## src/rtl/lw_sha_core_arbiter.sv

```systemverilog
// lw_sha_core_arbiter: whole-message round-robin arbiter that shares one lw_hmac core.
// Define LW_SHA_ARB_WATCHDOG_EN to enable the BUSY idle watchdog (err_o abort pulse).
module lw_sha_core_arbiter #(
  parameter int unsigned N_REQ   = 2,
  parameter int unsigned ARCH_SZ = 32,
  parameter int unsigned TIMEOUT = 1024
) (
  input  logic                     clk_i,
  input  logic                     rst_i,
  input  logic [N_REQ-1:0]         req_i,
  output logic [N_REQ-1:0]         gnt_o,
  input  logic [N_REQ-1:0]         start_i,
  input  logic [N_REQ-1:0]         valid_i,
  input  logic [N_REQ-1:0]         last_i,
  input  logic [N_REQ-1:0]         abort_i,
  input  logic [N_REQ*ARCH_SZ-1:0] data_i,
  input  logic [N_REQ*4-1:0]       opcode_i,
  output logic [N_REQ-1:0]         ready_o,
  output logic [N_REQ-1:0]         done_o,
  output logic [N_REQ-1:0]         err_o,
  output logic                     core_start_o,
  output logic                     core_valid_o,
  output logic                     core_last_o,
  output logic                     core_abort_o,
  output logic [ARCH_SZ-1:0]       core_data_o,
  output logic [3:0]               core_opcode_o,
  input  logic                     core_ready_i,
  input  logic                     core_idle_i,
  input  logic                     core_done_i
);

  localparam int unsigned PTR_W = (N_REQ > 1) ? $clog2(N_REQ) : 1;

  typedef enum logic [2:0] {S_IDLE, S_GRANT, S_BUSY, S_ABORT, S_RELEASE} state_t;

  state_t             state;
  logic [PTR_W-1:0]   ptr;
  logic [PTR_W-1:0]   arb_idx;
  logic [PTR_W-1:0]   cand;
  logic               arb_found;
  logic               accept;
  logic               wd_expire;
  logic [ARCH_SZ-1:0] data_a [N_REQ];
  logic [3:0]         op_a   [N_REQ];

  for (genvar gi = 0; gi < N_REQ; gi++) begin : g_unpack
    assign data_a[gi] = data_i[gi*ARCH_SZ +: ARCH_SZ];
    assign op_a[gi]   = opcode_i[gi*4 +: 4];
  end

  // Round-robin search: first requester above the last grant, wrapping.
  always_comb begin
    arb_found = 1'b0;
    arb_idx   = '0;
    cand      = '0;
    for (int i = 1; i <= int'(N_REQ); i++) begin
      cand = PTR_W'((32'(ptr) + 32'(i)) % N_REQ);
      if (!arb_found && req_i[cand]) begin
        arb_found = 1'b1;
        arb_idx   = cand;
      end
    end
  end

  assign accept = (state == S_BUSY) && valid_i[ptr] && core_ready_i;

`ifdef LW_SHA_ARB_WATCHDOG_EN
  localparam int unsigned WD_W = $clog2(TIMEOUT);
  logic [WD_W-1:0] wd_cnt;

  assign wd_expire = (state == S_BUSY) && !accept && (wd_cnt == WD_W'(TIMEOUT - 1));

  // Idle-cycle counter, restarted on BUSY entry and on each accepted word.
  always_ff @(posedge clk_i) begin
    if (rst_i || state != S_BUSY || accept) wd_cnt <= '0;
    else                                    wd_cnt <= wd_cnt + 1'b1;
  end
`else
  logic [31:0] unused_timeout;
  assign unused_timeout = TIMEOUT;
  assign wd_expire      = 1'b0;
`endif

  // Core-side mux: only the granted requester reaches the core, only in GRANT/BUSY.
  always_comb begin
    core_start_o  = 1'b0;
    core_valid_o  = 1'b0;
    core_last_o   = 1'b0;
    core_abort_o  = 1'b0;
    core_data_o   = '0;
    core_opcode_o = '0;
    ready_o       = '0;
    if (state == S_GRANT || state == S_BUSY) begin
      core_data_o   = data_a[ptr];
      core_opcode_o = op_a[ptr];
    end
    if (state == S_GRANT) core_start_o = core_idle_i & start_i[ptr];
    if (state == S_BUSY) begin
      core_valid_o = valid_i[ptr];
      core_last_o  = last_i[ptr];
      ready_o      = gnt_o & {N_REQ{core_ready_i}};
      core_abort_o = ~core_done_i & (abort_i[ptr] | wd_expire);
    end
  end

  always_ff @(posedge clk_i) begin
    if (rst_i) begin
      state  <= S_IDLE;
      ptr    <= PTR_W'(N_REQ - 1);
      gnt_o  <= '0;
      done_o <= '0;
      err_o  <= '0;
    end else begin
      done_o <= '0;
      err_o  <= '0;
      case (state)
        S_IDLE, S_RELEASE: begin
          gnt_o <= '0;
          state <= S_IDLE;
          if (arb_found) begin
            gnt_o <= N_REQ'(1) << arb_idx;
            ptr   <= arb_idx;
            state <= S_GRANT;
          end
        end
        S_GRANT: if (core_start_o) state <= S_BUSY;
        S_BUSY: begin
          // Done has priority over a same-cycle abort.
          if (core_done_i) begin
            done_o <= gnt_o;
            gnt_o  <= '0;
            state  <= S_RELEASE;
          end else if (abort_i[ptr]) begin
            state <= S_ABORT;
          end else if (wd_expire) begin
            err_o <= gnt_o;
            state <= S_ABORT;
          end
        end
        S_ABORT: begin
          if (core_idle_i) begin
            gnt_o <= '0;
            state <= S_RELEASE;
          end
        end
        default: state <= S_IDLE;
      endcase
    end
  end

endmodule

```

## config.mk

```make
export PLATFORM = asap7
export DESIGN_NAME = lw_sha_core_arbiter
export DESIGN_NICKNAME = d
export VERILOG_FILES = /design/src/rtl/lw_sha_core_arbiter.sv
export SDC_FILE = /design/constraint.sdc
export NUM_CORES = 1
export LEC_CHECK = 0
export BUFFER_PORTS_ARGS = -buffer_cell BUFx2_ASAP7_75t_R
export CAP_MARGIN = 10
export CORE_ASPECT_RATIO = 0.5
export CORE_UTILIZATION = 42
export CORNER = BC
export DETAILED_ROUTE_END_ITERATION = 8
export PLACE_DENSITY = 0.87
export SETUP_SLACK_MARGIN = 10.0
export SKIP_LAST_GASP = 1
export SYNTH_ARGS = -nofsm -noshare
export SYNTH_HDL_FRONTEND = slang
export SYNTH_SLANG_ARGS = --single-unit
```

## constraint.sdc

```tcl
# times in ps, capacitances in fF
create_clock -name clk_i -period 300 [get_ports clk_i]
set_clock_uncertainty 5 [all_clocks]
set_input_delay 15 -clock clk_i [delete_from_list [all_inputs] [get_ports clk_i]]
set_output_delay 15 -clock clk_i [all_outputs]
set_load 3 [all_outputs]
```

# --- Word-level counts from Yosys, hierarchy flattened ---
# Index checks and enable logic that the tools add are counted.
totals:
  register_bits: 8
  output_inout_bits: 48
  wordCells: 74
  in_bits: 87
op_classes:
  shift: 1
  reduce_logical: 10
  magnitude_cmp: 4
  n_eq_ne: 8
  muxes: 39
  n_bitwise: 6
  addsub: 2
op_table:
  columns: ["cell", "count"]
  rows:
  - ["two-way mux 32 bit", 4]
  - ["two-way mux 1 bit", 21]
  - ["two-way mux 4 bit", 4]
  - ["two-way mux 3 bit", 4]
  - ["one-hot mux 3 bit (4 select lines)", 1]
  - ["two-way mux 2 bit", 4]
  - ["equality test 3 x 2 -> 1 bit, second input constant", 2]
  - ["less-than comparator 1 x 2 -> 1 bit, second input constant", 3]
  - ["inequality test 2 bit, second input constant", 3]
  - ["one-hot mux 2 bit (3 select lines)", 1]
  - ["AND reduction 3 bit", 2]
  - ["equality test 3 x 1 -> 1 bit, second input constant", 1]
  - ["equality test 3 bit, second input constant", 1]
  - ["zero test 3 bit", 1]
  - ["inequality test 3 x 2 -> 1 bit, second input constant", 1]
  - ["nonzero test 3 bit", 1]
  - ["OR reduction 3 bit", 1]
  - ["adder 1 bit, second input constant", 2]
  - ["AND 1 bit", 2]
  - ["AND 2 bit", 1]
  - [">= comparator 2 bit, second input constant", 1]
  - ["NOT 1 bit", 2]
  - ["NOT 1 -> 2 bit", 1]
  - ["AND reduction 2 bit", 1]
  - ["other kinds (5)", 5]

# --- Logic depth before layout (Yosys ltp) ---
# Gate-level depths: netlist of the first run.
logic_depth:
  word_depth: 10
  ltp_mapped: 5

# --- Worst setup path before layout of the first run ---
# No wires, ideal clock.
synth_path:
  path_kind: "register to register"
  start: "register ptr"
  end: "register state[1]"
  slack_ps: 150.8
  path_stages_with_launch: 5
  n_path_buf: 0
  arrival_ps: 129.1
  path_cell_list: "DFFHQNx1 AND2x2 AO21x2 AND5x2 OA21x2"
synth_via:
  elab_chain_len: 6
synth_rtl:
  columns: ["item", "line_no", "source"]
  rows:
  - ["from (decl)", "37", "logic [PTR_W-1:0] ptr;"]
  - ["from (signal assigned)", "109", "ptr <= PTR_W'(N_REQ - 1);"]
  - ["from (signal assigned)", "122", "ptr <= arb_idx;"]
  - ["two-way mux 1 bit (implied by the code) (2 in series)", "97", "if (state == S_GRANT) core_start_o = core_idle_i & start_i[ptr];"]
  - ["AND 1 bit", "97", null]
  - ["two-way mux 1 bit", "97", null]
  - ["via core_start_o", "21", "output logic core_start_o,"]
  - ["inequality test 2 bit (no source line)", null, null]
  - ["AND reduction 3 bit (no source line)", null, null]
  - ["to (signal assigned)", "108", "state <= S_IDLE;"]
  - ["to (signal assigned)", "119", "state <= S_IDLE;"]
  - ["to (signal assigned)", "123", "state <= S_GRANT;"]
  - ["to (decl)", "36", "state_t state;"]
# The timed path passes the listed nets, and every way through them passes these cells. The select of a mux whose other input is x is not followed.
# A chain may end at the register's enable or synchronous reset.

# --- Worst setup path after layout of the first run ---
layout_path:
  start: "register ptr"
  end: "output core_start_o"
layout_via:
  elab_chain_len: 4
layout_rtl:
  columns: ["item", "line_no"]
  rows:
  - ["two-way mux 1 bit (implied by the code) (2 in series)", "97"]
  - ["AND 1 bit", "97"]
  - ["two-way mux 1 bit", "97"]
  - ["to (decl)", "21"]
# Every way passes these cells. The select of a mux whose other input is x is not followed.

==> results.toml, run 1 <==
[sta]
rsz0062_at_grt = "no"
fmax_mhz = 4663
max_slew.worst_pin.slew_ps = 101.8
fin_crit_sh_pct = 71.49
fin_crit_ps = 214.5
setup-tns-final_ps = 0
finalHoldViolCount = 0
finalSetupViolations = 0
slew_headroom_pct = 68.20
slew_viol_final = 0

[clock_tree]
cts.sinks = 8
cts_root_buffer = "BUFx2"
clk_path_buf_depth = 2
htreeDepth = 1
path_clk_slew_ps = 12
cts_tree = "done"
cts-resized-gates = 0
numCtsBuffers = 3
insertion_delay_ps = 27

[worst_setup_path]
max_stage_delay_ps = 40
r2r_start = "ptr"
cp_slowest_cell = "DFFHQNx1"
worstPathCellList = "BUFx3 -> AND2x2 -> AO21x2 -> AND5x2 -> BUFx2"
r2r_cells = 5
cp.required_ps = 280
cp.arrival_ps = 194
critical_path_buf_inv_count = 2
crit_type = "flip-flop to output port"
path_delay_family = "buffers and inverters"
crit_fanout = 42
cp_num_cells = 5
r2r_slack_ps = 125
startpoint_type = "flip-flop"
reg2reg_to = "state[1]"
worst_setup_path_end_kind = "output port"

[worst_hold_path]
hold_path_depth = 3
hold_path.class = "primary input to flip-flop"
hold_path.startpoint = "req_i[1]"
holdPathEnd = "gnt_o[0]"

[layout]
final_area_um2 = 27.94
antenna_cells = 0
final_cell_mix = "137 x BUFx2, 79 x AND2x2, 42 x AO21x1"
areaGrowthSynthToFinish_pct = 54.27
layout_commonest_cell = "BUFx2"
utilization_pct = 70.03
drive_gt1_share_pct = 72.90
final_nets = 399

[job]
drv_cap = 0

[yosys]
yosys.cell_types.count = 27
synth-seq-cells = 8
synth.cell_area_um2 = 18.11
syn_inst = 186
avgSynthCellArea_um2 = 0.09735
ys_seq_area_share_pct = 12.88
synth_warnings = 1

[floorplanning]
design.die.area_um2 = 74.97
die_x_um = 11.29
start_util_pct = 45.39
core_area_um2 = 39.89
row_count = 16
ios = 135
die_y_um = 6.643

[routing]
vias = 2075
wl_per_cell_um = 1.693
route.detailed.drc = 0
dr.pass1.iters = 3
viasPerCell = 6.067
routed_wirelength_um = 579
antenna_left = 0
drtIter0Drc = 81

[global_routing]
grt_pass1_wl_um = 886
grt_pass1_vias = 2152
grt_max_degree = 43
globalRouteTotalUtil_pct = 9.188
globalRouteOverflowTotal = 0

[pwr]
power.leakage_nw = 18.90
irDropWorstVdd_uv = 2950
power_density_nw_per_um2 = 9693

[placement]
place_congestion = 0.5511
place.port_buffers = 132
placed_cell_area_um2 = 27.57
hpwlAfterDp_um = 503

[status]
outcome = "finished clean"
## report_power, final
part           internal [mW]  total, mW  switching (mW)
logic                  0.106      0.195          0.0887
clock network         0.0134     0.0270          0.0136
registers             0.0443     0.0487         0.00435
total                  0.164      0.271           0.107
## flip-flops by register name (all words and copies together) (netlist names)
signal  count
done_o      2
state       3
ptr         1
gnt_o       2
## synthesized netlist by cell type
cell type   n  area share [%]
AND2x2     79              38
AO21x1     42              20
BUFx2      10             4.0
INVx1      10             2.4
DFFHQNx1    8              13
AND3x1      6             2.9
BUFx3       4             1.9
AND4x1      2             1.1
INVx2       2            0.64
NAND2x1     2            0.97
NOR2x1      2            0.97
OA211x2     2             1.3
OAI22x1     2             1.6
OR4x1       2             1.1
AND2x4      1            0.81
AND5x2      1             1.6
AO21x2      1            0.56
AO221x1     1            0.81
AO22x1      1            0.72
AOI211x1    1            0.97
BUFx6f      1            0.81
OA21x2      1            0.56
OAI21x1     1            0.64
OR2x2       1            0.48
OR3x1       1            0.48
TIELOx1     1            0.24
XOR2x1      1            0.97
## logic make-up (layout without fill, tap and decap cells)
family,after synthesis,after routing,share of synthesized area [%]
buf+inv,27,150,9.823
simple gates,97,97,48.63
other cells,1,2,0.2415
compound gates,52,52,27.46
flops,8,8,12.88
xor+xnor,1,1,0.9662
## worst min-delay path, cell delays in order
cell and delay, ps:
BUFx2 12, AO21x1 15, OAI22x1 7
## layout make-up
cell class	count	area, um2
multi-input cells	150	13.95
tie cells	2	0.08748
flip-flops and latches	8	2.333
clock buffers	3	0.2187
fillers	250	11.96
repair buffers	135	9.856
well taps	32	0.9331
inverters	12	0.5540
## worst max path at each step
stage               startpoint            to  slack (ps)
detailed placement         ptr  core_start_o         117
global placement           ptr  core_start_o         118
finish                     ptr  core_start_o          86
global route               ptr  core_start_o          82
CTS                        ptr  core_start_o          86
floorplan                  ptr      state[1]         151
## metal layers
metal	global-route usage, %	wire (um)	up-vias
M7	0	0	-
M6	0	0	0
M5	9.592	111	0
M4	2.408	57	111
M3	19.09	254	169
M2	14.64	157	943
M1	-	-	852
## metrics by stage
stage	hold WS [ps]	setup slack (ps)	total power, mW	std cells
floorplan	5.036	150.8	0.1925	187
global placement	24.11	117.6	0.2422	337
detailed placement	24.78	117.3	0.2451	337
CTS	5.186	86.33	0.2714	342
global route	5.872	81.66	0.2796	342
finish	6.232	85.54	0.2708	342
## what timing repair did
item	CTS	global route
hold buffers	2	0
endpoints found under the hold margin	4	0
setup buffers	0	0
(Power assumes the default switching activity.)
==> inputs of run 2 (changes only) <==
CORE_UTILIZATION = 35   (was 42)
PLACE_DENSITY = 0.78   (was 0.87)
clock period = 190 ps   (was 300 ps; I/O delays follow)
==> run 2 against run 1 <==
Compared with the run above: sequential share of layout area down 0.47 points; first-iteration DRC count down 30%; largest power group unchanged; sequential power up 56%; power up 68%; die area up 15%; non-clock buffer count up 11; wire length up 3.8%; cell count up 4.4%; worst setup slack worse by 83 ps; register-to-register slack worse by 94 ps; core utilization down 8.9 points; global-route usage down 0.71 points.
==> results.toml, run 2 (synthesis gave the netlist of run 1 again) <==
[status]
outcome = "finished clean"

[sta]
fin_crit_ps = 187.5
slew_viol_final = 0
finalSetupViolations = 0
fmax_mhz = 5334
slew_headroom_pct = 87.16
finalHoldViolCount = 0
rsz0062_at_grt = "yes"
fin_crit_sh_pct = 98.68
max_slew.worst_pin.slew_ps = 41.10

[worst_setup_path]
cp.arrival_ps = 173
cp-endpoint = "core_data_o[22]"
crit_type = "flip-flop to output port"
worst_setup_path_end_kind = "output port"
cp.required_ps = 176
r2r_cells = 6
reg2reg_to = "gnt_o[1]"
startpoint_type = "flip-flop"
r2r_slack_ps = 30
r2r_start = "state[0]"
crit_fanout = 38
crit_start = "ptr"

[layout]
largest-register = "state"
final_nets = 410
final_area_um2 = 29.98
finalNonFillerCells = 357
layout_commonest_cell = "BUFx2"
drive_gt1_share_pct = 74.77
areaGrowthSynthToFinish_pct = 65.54
utilization_pct = 61.08
largest_reg_flops = 3
final_cell_mix = "134 x BUFx2, 75 x AND2x2, 42 x AO21x1"
reg_top3 = "state (3), done_o (2), gnt_o (2)"
antenna_cells = 0

[floorplanning]
die_x_um = 12.17
ios = 135
die_y_um = 7.086
row_count = 18
start_util_pct = 36.90
design.die.area_um2 = 86.25
core_area_um2 = 49.08

[worst_hold_path]
hold_path.class = "primary input to flip-flop"

[global_routing]
grt_max_degree = 39
globalRouteOverflowTotal = 0
grt_pass1_vias = 2237
globalRouteTotalUtil_pct = 8.473
grt_pass1_wl_um = 951

[pwr]
power.leakage_nw = 21.37
power_density_nw_per_um2 = 15210
irDropWorstVdd_uv = 3920

[clock_tree]
path_clk_slew_ps = 12
htreeDepth = 1
cts.sinks = 8
insertion_delay_ps = 28
cts_root_buffer = "BUFx2"
cts_tree = "done"
clk_path_buf_depth = 2
numCtsBuffers = 3

[routing]
viasPerCell = 5.835
dr.pass1.iters = 3
route.detailed.drc = 0
antenna_left = 0
vias = 2083
drtIter0Drc = 57
routed_wirelength_um = 601
wl_per_cell_um = 1.683

[placement]
place_congestion = 0.5260
hpwlAfterDp_um = 495.8
placed_cell_area_um2 = 28.10
placed_cells_incl_taps = 345
place.port_buffers = 132

[job]
drv_cap = 0
[run 2: metrics by stage]
step	worst slack, ps	power (mW)	hold slack, ps	TNS (ps)
after floorplan	40.80	0.3040	-0.4636	0
after global placement	20.40	0.3887	18.56	0
after detailed placement	17.45	0.3924	18.85	0
after CTS	5.756	0.4561	0.2789	0
after global routing	-1.880	0.4732	0.2248	-10.33
final	2.512	0.4561	0.6432	0
[run 2: area by class of cell]
| cell class | count | area (um2) |
|---|---|---|
| fill | 284 | 19.10 |
| multi-input combinational | 150 | 14.23 |
| timing repair buffer | 146 | 11.47 |
| sequential | 8 | 2.362 |
| tap | 36 | 1.050 |
| inverter | 12 | 0.5540 |
| clock buffer | 3 | 0.2187 |
| tie | 2 | 0.08748 |
[run 2: worst max-delay path, cell delays in order (launching register included)]
cell	delay, ps
DFFHQNx2	51
INVx2	14
BUFx12f	20
AO21x1	20
AND2x2	14
BUFx2	16
[run 2: what timing repair did]
action,4_1_cts,5_1_grt
gates resized for setup,23,0
gates cloned,0,0
endpoints found under the hold margin,5,0
hold buffers,4,0
setup endpoints to repair,42,41
setup buffers,4,1
pin swaps,5,0
[run 2: how the worst min path moves through the flow]
stage | from | to | slack [ps] | depth (start not counted)
floorplan | rst_i | gnt_o[1] | -0.5 | 1
global placement | rst_i | gnt_o[1] | 19 | 2
detailed placement | rst_i | gnt_o[1] | 19 | 2
CTS | rst_i | gnt_o[1] | 0.3 | 3
global route | rst_i | gnt_o[1] | 0.2 | 3
finish | rst_i | gnt_o[1] | 0.6 | 3
[run 2: where the power goes]
group	total, mW	leakage [nW]	switching (mW)	internal [mW]
sequential	0.0758	1.35	0.00534	0.0705
clock	0.0425	0.130	0.0214	0.0211
combinational	0.338	19.9	0.148	0.190
[run 2: layer usage]
layer  wire (um)  vias to the layer above  global-route usage (%)  share of wire, %
M7             0                        -                       0                 0
M6             0                        0                       0                 0
M5            91                        0                   7.307                15
M4            58                      114                   2.719               9.7
M3           285                      165                   17.84                47
M2           166                      929                   14.08                28
M1             -                      875                       -                 -
